File: config.mk
export PLATFORM = ihp-sg13g2
export DESIGN_NAME = bus_uart_tx_flat
export DESIGN_NICKNAME = d
export VERILOG_FILES = /design/src/rtl/bus_uart_tx_pkg.sv /design/src/rtl/bus_uart_tx_if.sv /design/src/rtl/bus_uart_tx_sync_fifo.sv /design/src/rtl/bus_uart_tx.sv /design/src/flat_wrapper.sv
export SDC_FILE = /design/constraint.sdc
export NUM_CORES = 1
export LEC_CHECK = 0
export BUFFER_PORTS_ARGS = -buffer_cell sg13g2_buf_2
export CAP_MARGIN = 30
export CORE_ASPECT_RATIO = 2
export CORE_MARGIN = 30
export CORE_UTILIZATION = 54
export DETAILED_ROUTE_END_ITERATION = 10
export GPL_TIMING_DRIVEN = 1
export PLACE_DENSITY = 0.75
export SLEW_MARGIN = 20
export SYNTH_ARGS = -nofsm -noshare
export SYNTH_HDL_FRONTEND = slang
export SYNTH_HIERARCHICAL = 1
export SYNTH_SLANG_ARGS = --single-unit
File: constraint.sdc
create_clock -name clk -period 1.7 [get_ports clk]
set_input_delay 0.17 -clock clk [delete_from_list [all_inputs] [get_ports clk]]
set_output_delay 0.17 -clock clk [all_outputs]
set_load 0.03 [all_outputs]
File: src/rtl/bus_uart_tx_pkg.sv
// Shared definitions for the bus-attached UART transmitter: register offsets,
// STATUS bit positions, FSM encodings and the baud divider reset default.
package bus_uart_tx_pkg;

    localparam logic [15:0] DIV_RESET_DEFAULT = 16'd103;

    localparam logic [1:0] REG_DATA    = 2'd0;
    localparam logic [1:0] REG_STATUS  = 2'd1;
    localparam logic [1:0] REG_DIVIDER = 2'd2;
    localparam logic [1:0] REG_CTRL    = 2'd3;

    localparam int STAT_BUSY      = 0;
    localparam int STAT_FULL      = 1;
    localparam int STAT_EMPTY     = 2;
    localparam int STAT_OVERRUN   = 3;
    localparam int STAT_COUNT_LSB = 4;

    typedef enum logic [1:0] {
        TX_IDLE  = 2'd0,
        TX_START = 2'd1,
        TX_DATA  = 2'd2,
        TX_STOP  = 2'd3
    } txState_t;

    // Count is passed zero-extended so the layout does not depend on FIFO depth.
    function automatic logic [31:0] packStatus(input logic [27:0] countExt,
                                               input logic overrun,
                                               input logic empty,
                                               input logic full,
                                               input logic busy);
        logic [31:0] word;
        word                = '0;
        word[31:4]          = countExt;
        word[STAT_OVERRUN]  = overrun;
        word[STAT_EMPTY]    = empty;
        word[STAT_FULL]     = full;
        word[STAT_BUSY]     = busy;
        return word;
    endfunction

endpackage

File: src/rtl/bus_uart_tx_if.sv
// CPU-side register bus of the UART transmitter; the SoC drives it as master.
interface bus_uart_tx_if;

    logic        cs;
    logic [1:0]  addr;
    logic [3:0]  wstrb;
    logic [31:0] wdata;
    logic [31:0] rdata;

    modport master (output cs, output addr, output wstrb, output wdata, input rdata);
    modport slave  (input cs, input addr, input wstrb, input wdata, output rdata);

endinterface

File: src/rtl/bus_uart_tx_sync_fifo.sv
// Single-clock FIFO with occupancy count; pushes into a full FIFO are ignored
// even when a pop happens on the same edge.
module sync_fifo #(
    parameter int WIDTH = 8,
    parameter int AW    = 4
) (
    input  logic             clk,
    input  logic             reset,
    input  logic             i_push,
    input  logic [WIDTH-1:0] i_data,
    input  logic             i_pop,
    output logic [WIDTH-1:0] o_data,
    output logic [AW:0]      o_count,
    output logic             o_empty,
    output logic             o_full
);

    localparam int DEPTH = 1 << AW;

    logic [WIDTH-1:0] r_mem [DEPTH];
    logic [AW-1:0]    r_wrPtr;
    logic [AW-1:0]    r_rdPtr;
    logic [AW:0]      r_count;
    logic             w_doPush;
    logic             w_doPop;

    assign o_full   = (r_count == (AW+1)'(DEPTH));
    assign o_empty  = (r_count == '0);
    assign o_count  = r_count;
    assign o_data   = r_mem[r_rdPtr];
    assign w_doPush = i_push & ~o_full;
    assign w_doPop  = i_pop & ~o_empty;

    always_ff @(posedge clk or posedge reset) begin
        if (reset) begin
            r_wrPtr <= '0;
            r_rdPtr <= '0;
            r_count <= '0;
        end else begin
            if (w_doPush) begin
                r_wrPtr <= r_wrPtr + 1'b1;
            end
            if (w_doPop) begin
                r_rdPtr <= r_rdPtr + 1'b1;
            end
            case ({w_doPush, w_doPop})
                2'b10:   r_count <= r_count + 1'b1;
                2'b01:   r_count <= r_count - 1'b1;
                default: r_count <= r_count;
            endcase
        end
    end

    // Storage carries no reset; validity is tracked entirely by the pointers.
    always_ff @(posedge clk) begin
        if (w_doPush) begin
            r_mem[r_wrPtr] <= i_data;
        end
    end

endmodule

File: src/rtl/bus_uart_tx.sv
// Memory-mapped 8N1 UART transmitter: register file, TX FIFO, baud counter
// and the serialising FSM with a registered txd output.
module bus_uart_tx
    import bus_uart_tx_pkg::*;
#(
    parameter int          FIFO_AW   = 4,
    parameter logic [15:0] DIV_RESET = DIV_RESET_DEFAULT
) (
    input  logic              clk,
    input  logic              reset,
    bus_uart_tx_if.slave      bus,
    output logic              txd,
    output logic              irq
);

    txState_t          r_state;
    txState_t          w_nextState;
    logic [7:0]        r_shift;
    logic [7:0]        w_shiftNext;
    logic [2:0]        r_bitIdx;
    logic [2:0]        w_bitIdxNext;
    logic [15:0]       r_baudCnt;
    logic [15:0]       w_baudNext;
    logic              r_txd;
    logic              w_txdNext;
    logic              w_pop;
    logic              w_bitDone;
    logic              w_busy;

    logic [15:0]       r_divider;
    logic              r_irqEn;
    logic              r_overrun;
    logic [31:0]       r_rdata;

    logic              w_write;
    logic              w_read;
    logic              w_dataWr;
    logic              w_overrunEvt;
    logic              w_statusRd;
    logic [7:0]        w_fifoHead;
    logic [FIFO_AW:0]  w_fifoCount;
    logic              w_fifoEmpty;
    logic              w_fifoFull;
    logic              w_unusedWdata;

    assign w_write       = bus.cs & (|bus.wstrb);
    assign w_read        = bus.cs & (bus.wstrb == 4'b0000);
    assign w_dataWr      = w_write & (bus.addr == REG_DATA) & bus.wstrb[0];
    assign w_overrunEvt  = w_dataWr & w_fifoFull;
    assign w_statusRd    = w_read & (bus.addr == REG_STATUS);
    assign w_unusedWdata = ^bus.wdata[31:16];

    sync_fifo #(
        .WIDTH (8),
        .AW    (FIFO_AW)
    ) u_fifo (
        .clk     (clk),
        .reset   (reset),
        .i_push  (w_dataWr),
        .i_data  (bus.wdata[7:0]),
        .i_pop   (w_pop),
        .o_data  (w_fifoHead),
        .o_count (w_fifoCount),
        .o_empty (w_fifoEmpty),
        .o_full  (w_fifoFull)
    );

    always_ff @(posedge clk or posedge reset) begin
        if (reset) begin
            r_divider <= DIV_RESET;
            r_irqEn   <= 1'b0;
        end else if (w_write) begin
            if (bus.addr == REG_DIVIDER) begin
                if (bus.wstrb[0]) r_divider[7:0]  <= bus.wdata[7:0];
                if (bus.wstrb[1]) r_divider[15:8] <= bus.wdata[15:8];
            end
            if ((bus.addr == REG_CTRL) && bus.wstrb[0]) begin
                r_irqEn <= bus.wdata[0];
            end
        end
    end

    // A fresh overrun on the same edge as a STATUS read wins over the clear.
    always_ff @(posedge clk or posedge reset) begin
        if (reset) begin
            r_overrun <= 1'b0;
        end else begin
            r_overrun <= w_overrunEvt | (r_overrun & ~w_statusRd);
        end
    end

    always_ff @(posedge clk or posedge reset) begin
        if (reset) begin
            r_rdata <= '0;
        end else if (w_read) begin
            case (bus.addr)
                REG_STATUS:  r_rdata <= packStatus(28'(w_fifoCount), r_overrun,
                                                   w_fifoEmpty, w_fifoFull, w_busy);
                REG_DIVIDER: r_rdata <= {16'h0000, r_divider};
                REG_CTRL:    r_rdata <= {31'b0, r_irqEn};
                default:     r_rdata <= '0;
            endcase
        end
    end

    assign bus.rdata = r_rdata;

    always_ff @(posedge clk or posedge reset) begin
        if (reset) begin
            r_state <= TX_IDLE;
        end else begin
            r_state <= w_nextState;
        end
    end

    assign w_bitDone = (r_baudCnt == 16'd0);

    // txd is computed one step ahead so the output flop already holds the
    // level of the state being entered.
    always_comb begin
        w_nextState  = r_state;
        w_shiftNext  = r_shift;
        w_bitIdxNext = r_bitIdx;
        w_baudNext   = r_baudCnt;
        w_txdNext    = r_txd;
        w_pop        = 1'b0;
        case (r_state)
            TX_IDLE: begin
                w_txdNext = 1'b1;
                if (!w_fifoEmpty) begin
                    w_pop        = 1'b1;
                    w_shiftNext  = w_fifoHead;
                    w_baudNext   = r_divider;
                    w_bitIdxNext = 3'd0;
                    w_txdNext    = 1'b0;
                    w_nextState  = TX_START;
                end
            end
            TX_START: begin
                if (w_bitDone) begin
                    w_baudNext  = r_divider;
                    w_txdNext   = r_shift[0];
                    w_nextState = TX_DATA;
                end else begin
                    w_baudNext = r_baudCnt - 16'd1;
                end
            end
            TX_DATA: begin
                if (w_bitDone) begin
                    w_baudNext = r_divider;
                    if (r_bitIdx == 3'd7) begin
                        w_txdNext   = 1'b1;
                        w_nextState = TX_STOP;
                    end else begin
                        w_bitIdxNext = r_bitIdx + 3'd1;
                        w_shiftNext  = {1'b0, r_shift[7:1]};
                        w_txdNext    = r_shift[1];
                    end
                end else begin
                    w_baudNext = r_baudCnt - 16'd1;
                end
            end
            TX_STOP: begin
                if (w_bitDone) begin
                    w_txdNext   = 1'b1;
                    w_nextState = TX_IDLE;
                end else begin
                    w_baudNext = r_baudCnt - 16'd1;
                end
            end
            default: begin
                w_txdNext   = 1'b1;
                w_nextState = TX_IDLE;
            end
        endcase
    end

    always_ff @(posedge clk or posedge reset) begin
        if (reset) begin
            r_shift   <= '0;
            r_bitIdx  <= '0;
            r_baudCnt <= '0;
            r_txd     <= 1'b1;
        end else begin
            r_shift   <= w_shiftNext;
            r_bitIdx  <= w_bitIdxNext;
            r_baudCnt <= w_baudNext;
            r_txd     <= w_txdNext;
        end
    end

    assign w_busy = (r_state != TX_IDLE);
    assign txd    = r_txd;
    assign irq    = r_irqEn & w_fifoEmpty & ~w_busy;

endmodule

File: src/flat_wrapper.sv
// flat-port wrapper written by rule: the top's interface ports become plain ports
module bus_uart_tx_flat import bus_uart_tx_pkg::*;
#(
    parameter int          FIFO_AW   = 4,
    parameter logic [15:0] DIV_RESET = DIV_RESET_DEFAULT
)
  (clk, reset, txd, irq, bus_cs, bus_addr, bus_wstrb, bus_wdata, bus_rdata);
  bus_uart_tx_if bus_i ();
  input  logic clk;
  input  logic reset;
  output logic txd;
  output logic irq;
  input wire logic [$bits(bus_i.cs)-1:0] bus_cs;
  input wire logic [$bits(bus_i.addr)-1:0] bus_addr;
  input wire logic [$bits(bus_i.wstrb)-1:0] bus_wstrb;
  input wire logic [$bits(bus_i.wdata)-1:0] bus_wdata;
  output wire logic [$bits(bus_i.rdata)-1:0] bus_rdata;
  assign bus_i.cs = bus_cs;
  assign bus_i.addr = bus_addr;
  assign bus_i.wstrb = bus_wstrb;
  assign bus_i.wdata = bus_wdata;
  assign bus_rdata = bus_i.rdata;
  bus_uart_tx #(.FIFO_AW(FIFO_AW), .DIV_RESET(DIV_RESET)) u_core (.clk(clk), .reset(reset), .bus(bus_i), .txd(txd), .irq(irq));
endmodule
==> flow_summary_export.csv <==
group,metric,value,unit
placed_design,dp_hpwl,27200,µm
setup_path,cp_slowest_cell,"or3_1",
setup_path,required,1.87,ns
logic_synthesis,synthFlopType,"dfrbpq_1",
global_routing,antenna_found_initial,0,
setup_path,path_class,"register to register",
timing,setup_ws,0.110,ns
floorplanning,rows,69,
cts,clk_pin_slew,0.03,ns
layout,area_growth,15.4,%
floorplanning,core,34100,µm²
detailed_routing,vias,7158,
detailed_routing,drt_iter0_drc,502,
detailed_routing,drtPass1Iterations,4,
setup_path,start_kind,"register",
hold_path,min_path_type,"primary input to register",
layout,antenna_cells,0,
cts,cts_hold_buf,0,
layout,fin_nets,1144,
power_and_ir_drop,ir_drop,18100,µV
cts,h-tree-depth,2,
timing,fin_skew,0.0105,ns
setup_path,crit_path_max_incr_delay,0.37,ns
setup_path,crit_arrival,1.76,ns
logic_synthesis,synth_warnings,5,
timing,drv_fanout,0,
setup_path,critPathMaxFanout,8,
logic_synthesis,ys_ff_latch,205,
floorplanning,tap_cells,0,
cts,clk_latency,0.30,ns
logic_synthesis,syn_area_per_cell,21.7,µm²
cts,cts_buffers,31,
global_routing,overflow,0,
cts,cts_tree,"built",
layout,stdcell_count,1104,
detailed_routing,antenna_left,0,
global_routing,grt_max_degree,9,
cts,cts_root_buf,"buf_8",
run,maxCapViolCount,0,
global_routing,grt_pass1_wl,51700,µm
setup_path,crit_top_cell,"buf_1",
timing,slew_violations,0,
power_and_ir_drop,p_per_area,698,nW/µm²
setup_path,path_cells,"nor4_2, buf_1, a21o_2, buf_1, or3_1, mux2_1",
timing,tightestPinTransition,0.364,ns
placed_design,dpl_worst_slack,0.0513,ns
detailed_routing,wirelength,34500,µm
logic_synthesis,yosysSeqAreaShare,54.1,%
timing,fin_crit,1.59,ns
floorplanning,die_h,322,µm
placed_design,routabilityCongestion,0.554,
detailed_routing,wl_per_cell,31.3,µm
floorplanning,pin_count,75,
logic_synthesis,synth_area,18600,µm²
setup_path,r2r_cells,6,
timing,setup_violations,0,
hold_path,hold_path_depth,2,
logic_synthesis,syn_inst,856,
layout,layout_commonest_cell,"dfrbpq_1",
timing,finalCritPeriodShare,93.6,%
timing,slew_headroom,85.5,%
cts,numClockSinks,205,
detailed_routing,post-route-drc-count,0,
detailed_routing,viasPerCell,6.48,
logic_synthesis,synth_cell_type_count,36,
global_routing,track_usage,7.43,%
floorplanning,die_w,191,µm
timing,fmax,629,MHz
status,status,"finished, final reports clean",
placed_design,dpl.cell_count,1069,
setup_path,endpoint_kind,"register",
floorplanning,dieArea,61600,µm²
timing,rsz0062_at_grt,"false",
power_and_ir_drop,p_leak,929,nW
layout,final_cell_mix,"dfrbpq_1, mux2_1, tiehi",
timing,setup_tns,0,ns
layout,drive_gt1_share,10.3,%
global_routing,grt_pass1_vias,6916,
timing,hold_viol,0,
placed_design,place.port_buffers,42,
floorplanning,start_util,54.5,%
cts,clock_tree.buffer_depth,3,
==> logic make-up (layout without fill, tap and decap cells) <==
| logic type | after synthesis | after routing | synth area share, % |
|---|---|---|---|
| AO/OA/AOI/OAI | 123 | 123 | 6.56 |
| buffers and inverters | 117 | 223 | 6.01 |
| flip-flops | 205 | 205 | 54.1 |
| XOR/XNOR | 8 | 8 | 0.626 |
| multiplexers | 188 | 188 | 21.6 |
| other | 2 | 144 | 0.0782 |
| AND/OR/NAND/NOR | 213 | 213 | 11.0 |
==> worst max-delay path, delay by kind of cell (launching register included) <==
kind                   cells  cell delay [ns]
AO/OA/AOI/OAI              1             0.13
buffers and inverters      2             0.29
flip-flops                 1             0.23
AND/OR/NAND/NOR            2             0.57
multiplexers               1             0.24
==> metrics by stage <==
step           power (mW)  area [µm²]  hold slack, ns  utilization (%)
6_report             15.0       21400          0.0666             62.9
5_1_grt              15.4       21400          0.0507             62.9
4_1_cts              15.0       21400          0.0542             62.8
3_5_place_dp         11.0       20000           0.276             58.7
3_3_place_gp         10.9       20000           0.270             58.7
2_1_floorplan        10.3       19600           0.251                -
==> report_power, final <==
group	switching, mW	total (mW)	internal [mW]
clock	1.38	4.02	2.64
combinational	1.10	2.42	1.32
sequential	0.514	8.51	8.00
total	2.99	15.0	12.0
==> worst paths after layout <==
kind | startpoint | endpoint | slack (ns)
worst max-delay path | u_core/u_fifo/o_count[2] | u_core/u_fifo/r_mem[14][7] | 0.11
worst min-delay path | bus_wdata[15] | u_core/r_divider[15] | 0.07
worst max register to register | u_core/u_fifo/o_count[2] | u_core/u_fifo/r_mem[14][7] | 0.11
worst min register to register | u_core/bus.rdata[1] | u_core/bus.rdata[1] | 0.28
max in group asynchronous | reset | u_core/bus.rdata[7] | 1.06
min in group asynchronous | reset | u_core/u_fifo/o_count[4] | 0.23
==> final cells by class <==
class                      instances  area [µm²]
clock buffer                      34        1410
sequential                       205       10000
multi-input combinational        532        7390
timing repair buffer             164        1380
inverter                          25         136
fill                            1636       12600
tie                              144        1050
==> state kept, by name, indices dropped and copies added (netlist names) <==
signal,flops
u_core/r_overrun,1
u_core/r_baudCnt,16
u_core/u_fifo/r_wrPtr,4
u_core/u_fifo/r_mem,128
u_core/r_divider,16
u_core/r_shift,8
u_core/r_state,2
u_core/bus.rdata,16
u_core/txd,1
u_core/r_bitIdx,3
u_core/u_fifo/o_count,5
u_core/r_irqEn,1
u_core/u_fifo/r_rdPtr,4
==> timing repair <==
item | in CTS | in global routing
setup buffers | 0 | 1
setup endpoints to repair | 0 | 14
gates resized for setup | 0 | 5
==> cells in the mapped netlist (18+ instances only) <==
cell type | count | area (µm²)
nand3_1 | 22 | 200
nand2_1 | 56 | 406
and2_1 | 19 | 172
mux2_1 | 158 | 2870
a22oi_1 | 22 | 239
buf_4 | 18 | 261
nor2_1 | 31 | 225
inv_1 | 25 | 136
mux4_1 | 30 | 1140
o21ai_1 | 56 | 508
buf_1 | 54 | 392
dfrbpq_1 | 205 | 10000
a21oi_1 | 32 | 290
==> routing by layer <==
layer / track usage [%] / wire length (µm) / vias up
Metal1: - / - / 3610
Metal2: 22.2 / 20700 / 3325
Metal3: 8.67 / 11900 / 221
Metal4: 0.414 / 1920 / 2
Metal5: 0 / 5 / -
Power figures use the tool's default switching activity.
